File: src/rtl/ycbcr_block_buffer.sv
// Ping-pong block buffer: packs N rows of Y/Cb/Cr into NxN blocks and drains them
// over valid/ready, with optional level shift and transpose on the read path.
module ycbcr_block_buffer #(
    parameter int N           = 8,
    parameter int LEVEL_SHIFT = 1,
    parameter int TRANSPOSE   = 0
) (
    input  logic             i_clk,
    input  logic             i_rst,
    input  logic             i_valid,
    input  logic [8*N-1:0]   i_luma,
    input  logic [8*N-1:0]   i_cb,
    input  logic [8*N-1:0]   i_cr,
    input  logic             i_ready,
    output logic             o_valid,
    output logic [8*N-1:0]   o_luma,
    output logic [8*N-1:0]   o_cb,
    output logic [8*N-1:0]   o_cr,
    output logic [2:0]       o_row,
    output logic             o_sob,
    output logic             o_eob,
    output logic             o_overflow
);

    typedef enum logic [1:0] {
        EMPTY   = 2'd0,
        FILLING = 2'd1,
        FULL    = 2'd2
    } bank_state_t;

    bank_state_t bankState_q [2];
    bank_state_t bankState_d [2];
    logic        wrBank_q, wrBank_d;
    logic [2:0]  wrRow_q, wrRow_d;
    logic        rdBank_q, rdBank_d;
    logic [2:0]  rdRow_q, rdRow_d;
    logic        overflow_q, overflow_d;

    logic [8*N-1:0] yMem_q  [2*N];
    logic [8*N-1:0] cbMem_q [2*N];
    logic [8*N-1:0] crMem_q [2*N];

    logic rdFire, rdLast, wrFree, wrAccept;

    assign o_valid  = (bankState_q[rdBank_q] == FULL);
    assign rdFire   = o_valid && i_ready;
    assign rdLast   = rdFire && (rdRow_q == 3'(N-1));
    // A full write bank still accepts when its last beat is leaving this very cycle.
    assign wrFree   = (bankState_q[wrBank_q] != FULL) || (rdLast && (rdBank_q == wrBank_q));
    assign wrAccept = i_valid && wrFree;

    always_ff @(posedge i_clk or posedge i_rst) begin
        if (i_rst) begin
            bankState_q[0] <= EMPTY;
            bankState_q[1] <= EMPTY;
            wrBank_q       <= 1'b0;
            wrRow_q        <= '0;
            rdBank_q       <= 1'b0;
            rdRow_q        <= '0;
            overflow_q     <= 1'b0;
        end else begin
            bankState_q    <= bankState_d;
            wrBank_q       <= wrBank_d;
            wrRow_q        <= wrRow_d;
            rdBank_q       <= rdBank_d;
            rdRow_q        <= rdRow_d;
            overflow_q     <= overflow_d;
        end
    end

    // Read retire is applied first so a same-cycle write into the freed bank wins.
    always_comb begin
        bankState_d = bankState_q;
        wrBank_d    = wrBank_q;
        wrRow_d     = wrRow_q;
        rdBank_d    = rdBank_q;
        rdRow_d     = rdRow_q;
        overflow_d  = overflow_q;
        if (rdFire) begin
            if (rdRow_q == 3'(N-1)) begin
                rdRow_d               = '0;
                rdBank_d              = ~rdBank_q;
                bankState_d[rdBank_q] = EMPTY;
            end else begin
                rdRow_d = rdRow_q + 3'd1;
            end
        end
        if (i_valid) begin
            if (wrFree) begin
                if (wrRow_q == 3'(N-1)) begin
                    bankState_d[wrBank_q] = FULL;
                    wrRow_d               = '0;
                    wrBank_d              = ~wrBank_q;
                end else begin
                    bankState_d[wrBank_q] = FILLING;
                    wrRow_d               = wrRow_q + 3'd1;
                end
            end else begin
                overflow_d = 1'b1;
            end
        end
    end

    always_ff @(posedge i_clk) begin
        if (wrAccept) begin
            yMem_q[{wrBank_q, wrRow_q}]  <= i_luma;
            cbMem_q[{wrBank_q, wrRow_q}] <= i_cb;
            crMem_q[{wrBank_q, wrRow_q}] <= i_cr;
        end
    end

    function automatic logic [7:0] shiftSample(input logic [7:0] s);
        return (LEVEL_SHIFT != 0) ? {~s[7], s[6:0]} : s;
    endfunction

    always_comb begin
        o_luma = '0;
        o_cb   = '0;
        o_cr   = '0;
        if (o_valid) begin
            for (int c = 0; c < N; c++) begin
                if (TRANSPOSE != 0) begin
                    o_luma[8*c +: 8] = shiftSample(yMem_q[{rdBank_q, 3'(c)}][{rdRow_q, 3'b000} +: 8]);
                    o_cb[8*c +: 8]   = shiftSample(cbMem_q[{rdBank_q, 3'(c)}][{rdRow_q, 3'b000} +: 8]);
                    o_cr[8*c +: 8]   = shiftSample(crMem_q[{rdBank_q, 3'(c)}][{rdRow_q, 3'b000} +: 8]);
                end else begin
                    o_luma[8*c +: 8] = shiftSample(yMem_q[{rdBank_q, rdRow_q}][8*c +: 8]);
                    o_cb[8*c +: 8]   = shiftSample(cbMem_q[{rdBank_q, rdRow_q}][8*c +: 8]);
                    o_cr[8*c +: 8]   = shiftSample(crMem_q[{rdBank_q, rdRow_q}][8*c +: 8]);
                end
            end
        end
    end

    assign o_row      = rdRow_q;
    assign o_sob      = o_valid && (rdRow_q == 3'd0);
    assign o_eob      = o_valid && (rdRow_q == 3'(N-1));
    assign o_overflow = overflow_q;

endmodule
File: config.mk
export PLATFORM = asap7
export DESIGN_NAME = ycbcr_block_buffer
export DESIGN_NICKNAME = d
export VERILOG_FILES = /design/src/rtl/ycbcr_block_buffer.sv
export SDC_FILE = /design/constraint.sdc
export NUM_CORES = 2
export LEC_CHECK = 0
export BUFFER_PORTS_ARGS = -buffer_cell BUFx2_ASAP7_75t_R
export CAP_MARGIN = 20
export CORE_MARGIN = 1.2
export CORE_UTILIZATION = 40
export CORNER = WC
export DETAILED_ROUTE_END_ITERATION = 6
export SYNTH_ARGS = -nofsm -noshare
export SYNTH_HDL_FRONTEND = slang
export SYNTH_SLANG_ARGS = --single-unit
File: constraint.sdc
# times in ps, capacitances in fF
create_clock -name i_clk -period 1100 [get_ports i_clk]
set_input_delay 110 -clock i_clk [delete_from_list [all_inputs] [get_ports i_clk]]
set_output_delay 110 -clock i_clk [all_outputs]
set_load 1 [all_outputs]
==> impl_metrics.py <==
metrics = {
    "setup_path": {
        "crit_fanout": 86,
        "worstPathArrival_ps": 956,
        "cp-start-kind": "register",
        "crit_type": "reg2out",
        "cp-end-kind": "output port",
        "cp.required_ps": 990,
        "reg2reg_slack_ps": 150,
    },
    "sta": {
        "max_slew_margin_pct": -9.99,
        "setup_viol": 0,
        "rsz0062_at_grt": "no",
        "tightest_slew_ps": 352,
        "final_hold_viol_count": 0,
        "finalCriticalPeriod_ps": 1066,
        "clock.fmax_ghz": 0.938,
        "fin_setup_tns_ps": 0,
        "fin_worst_skew_ps": 23.8,
        "fin_crit_sh_pct": 96.9,
        "slew_violations": 68,
        "fin_ws_ps": 34.1,
    },
    "routing": {
        "wl_m2_um": 29500,
        "wl_m4_um": 9030,
        "wire_per_inst_um": 4.02,
        "drt-pass1-iter-count": 6,
        "drc_errors": 0,
        "wl_um": 76200,
        "dr_wl_m3_um": 36100,
        "vias": 182629,
        "first_iter_violations": 4212,
        "postRouteAntennaNets": 0,
        "avgViaCountPerCell": 9.65,
    },
    "layout": {
        "fillers": 28934,
        "regArea_sq_um": 901,
        "final_nets": 17962,
        "areaGrowthSynthToFinish_pct": 2.83,
        "drive_gt1_share_pct": 42.1,
        "multi_input_area_sq_um": 1270,
        "n_antenna_cell": 0,
    },
    "clocking": {
        "ctsLongestPathBuffers": 4,
        "clk_latency_ps": 189,
        "h-tree-depth": 4,
        "clkTransAtPathRegs_ps": 22,
        "cts_tree": "built",
        "cts_buffers": 187,
        "cts_sinks": 3085,
        "root_buffer": "BUFx16f",
    },
    "global_routing": {
        "track_usage_pct": 13.3,
        "grt_pass1_vias": 150856,
        "grt_max_degree": 94,
        "grt_first_pass_wirelength_um": 105000,
        "grt_overflow": 0,
    },
    "synth": {
        "yosys.area.top_type_share_pct": 36.3,
        "synth_most_common_cell": "DFFHQNx1",
        "synth_seq_cells": 3085,
        "ys_async_sr_fraction_pct": 0.421,
        "yosysTopAreaCell": "DFFHQNx1",
        "syn-cell-area_sq_um": 2470,
        "synth_area_leaders": "DFFHQNx1 (36%), AO211x2 (15%), OA211x2 (12%), OA21x2 (6.7%), NAND2x1 (6.4%)",
        "synth.yosys.seq_area_share_pct": 36.5,
        "synth_ff_type": "DFFHQNx1",
        "synth.distinct_cells": 35,
        "synthTopCellsByCount": "DFFHQNx1 (3,072), INVx1 (2,783), OA211x2 (2,539)",
        "synthCells": 18524,
        "avgSynthCellArea_sq_um": 0.133,
        "yosysWarnings": 1,
    },
    "placed_design": {
        "gp_congestion": 0.560,
        "hpwlAfterDp_um": 39300,
        "place_ws_ps": 223,
        "io_buffers": 394,
    },
    "hold_path": {
        "hold_class": "in2reg",
    },
    "floorplanning": {
        "rows": 290,
        "die_x_um": 80.9,
        "core_area_sq_um": 6140,
        "fp.dieH_um": 80.9,
        "die_area_sq_um": 6550,
        "io_pins": 395,
        "initial_core_util_pct": 40.1,
    },
    "outcome": {
        "status": "complete, but fails checks",
        "violations": "max-slew violations",
    },
    "run": {
        "cap_viol_max_count": 0,
    },
    "pwr": {
        "cellPowerDensity_nw_per_um2": 5870,
        "total_leakage_power_nw": 29300,
        "vdd_drop_max_mv": 2.41,
    },
}
==> registers in the layout, indices dropped and copies added, names as in the netlist <==
name and count:
bankState_q 4, cbMem_q 1024, crMem_q 1024, o_overflow 1, o_row 3, rdBank_q 1, wrBank_q 1, wrRow_q 3
yMem_q 1024
==> cell type report <==
class / count / share of cell area (%)
clock buffers: 295 / 3.85
clock inverters: 38 / 0.273
inverters: 2784 / 4.81
multi-input cells: 10397 / 49.9
flip-flops and latches: 3085 / 35.5
well taps: 1018 / 1.17
tie cells: 13 / 0.0224
repair buffers: 1298 / 4.42
==> critical path, cell delays in order, from the launching register on <==
cell and delay (ps):
DFFASRHQNx1 112, BUFx3 66, BUFx6f 55, BUFx6f 65, BUFx6f 86, NOR2x1 67
AO21x1 45, AO21x1 33, OA21x2 37, AO32x1 52, BUFx2 36
==> cell usage in the layout (no fill, tap or decap), types with 110 or more instances in the layout <==
cell type	Yosys	routed
AND2x2	110	110
AO211x2	1536	1536
AO21x1	1397	1394
AO32x1	111	111
BUFx2	1840	958
BUFx24	0	183
BUFx5	5	187
DFFHQNx1	3072	3072
INVx1	2783	2777
NAND2x1	1795	1790
OA211x2	2539	2539
OA21x2	1617	1617
OAI22x1	384	384
OR3x1	628	627
==> per-layer routing <==
| metal | GRT usage, % | part of all wire, % | up-vias |
|---|---|---|---|
| M1 | - | - | 62488 |
| M2 | 32.9 | 39 | 105636 |
| M3 | 26.8 | 47 | 13540 |
| M4 | 3.02 | 12 | 947 |
| M5 | 1.68 | 2.0 | 16 |
| M6 | 0 | 0.014 | 2 |
| M7 | 0.0159 | 0.013 | - |
==> final timing paths <==
kind,startpoint,endpoint,cells past startpoint
hold reg to reg,yMem_q[7][40],yMem_q[7][40],1
hold / removal,i_cr[40],crMem_q[15][40],4
setup / recovery,o_row[0],o_cb[45],10
setup reg to reg,wrBank_q,yMem_q[6][45],7
min in group asynchronous,i_rst,o_row[2],4
max in group asynchronous,i_rst,o_row[1],4
==> report_power, final <==
group	switching (mW)	internal, mW
registers	0.673	5.14
clock network	1.01	1.57
logic	3.22	3.25
total	4.90	9.96
==> metrics by stage <==
step	hold WS [ps]	utilization (%)	area, sq um	cells	total power [mW]
2_1_floorplan	72.8	-	2470	18536	11.4
3_3_place_gp	75.0	39.0	2400	18142	12.2
3_5_place_dp	75.9	39.0	2400	18146	12.3
4_1_cts	0.00405	41.3	2530	18924	14.8
5_1_grt	20.5	41.3	2540	18928	15.3
6_report	37.4	41.3	2540	18928	14.9
==> logic make-up (layout without fill, tap and decap cells) <==
family | count (synthesis) | in the layout | share of synthesized area (%)
AOI/OAI and AO/OA | 7752 | 7752 | 41.9
xor gates and xnor gates | 8 | 8 | 0.0520
and+or+nand+nor | 2637 | 2637 | 9.36
other | 1 | 13 | 0.00177
DFF | 3085 | 3085 | 36.5
buffers and inverters | 5041 | 4415 | 12.2
==> timing repair <==
action,in CTS,in global routing
hold endpoints to repair,1958,0
setup buffers,0,2
hold buffers,445,0
setup endpoints to repair,5,12
gates resized for setup,1,0
pin swaps,0,2
gates cloned,0,0
No activity file was read; power rests on OpenSTA's default activity.
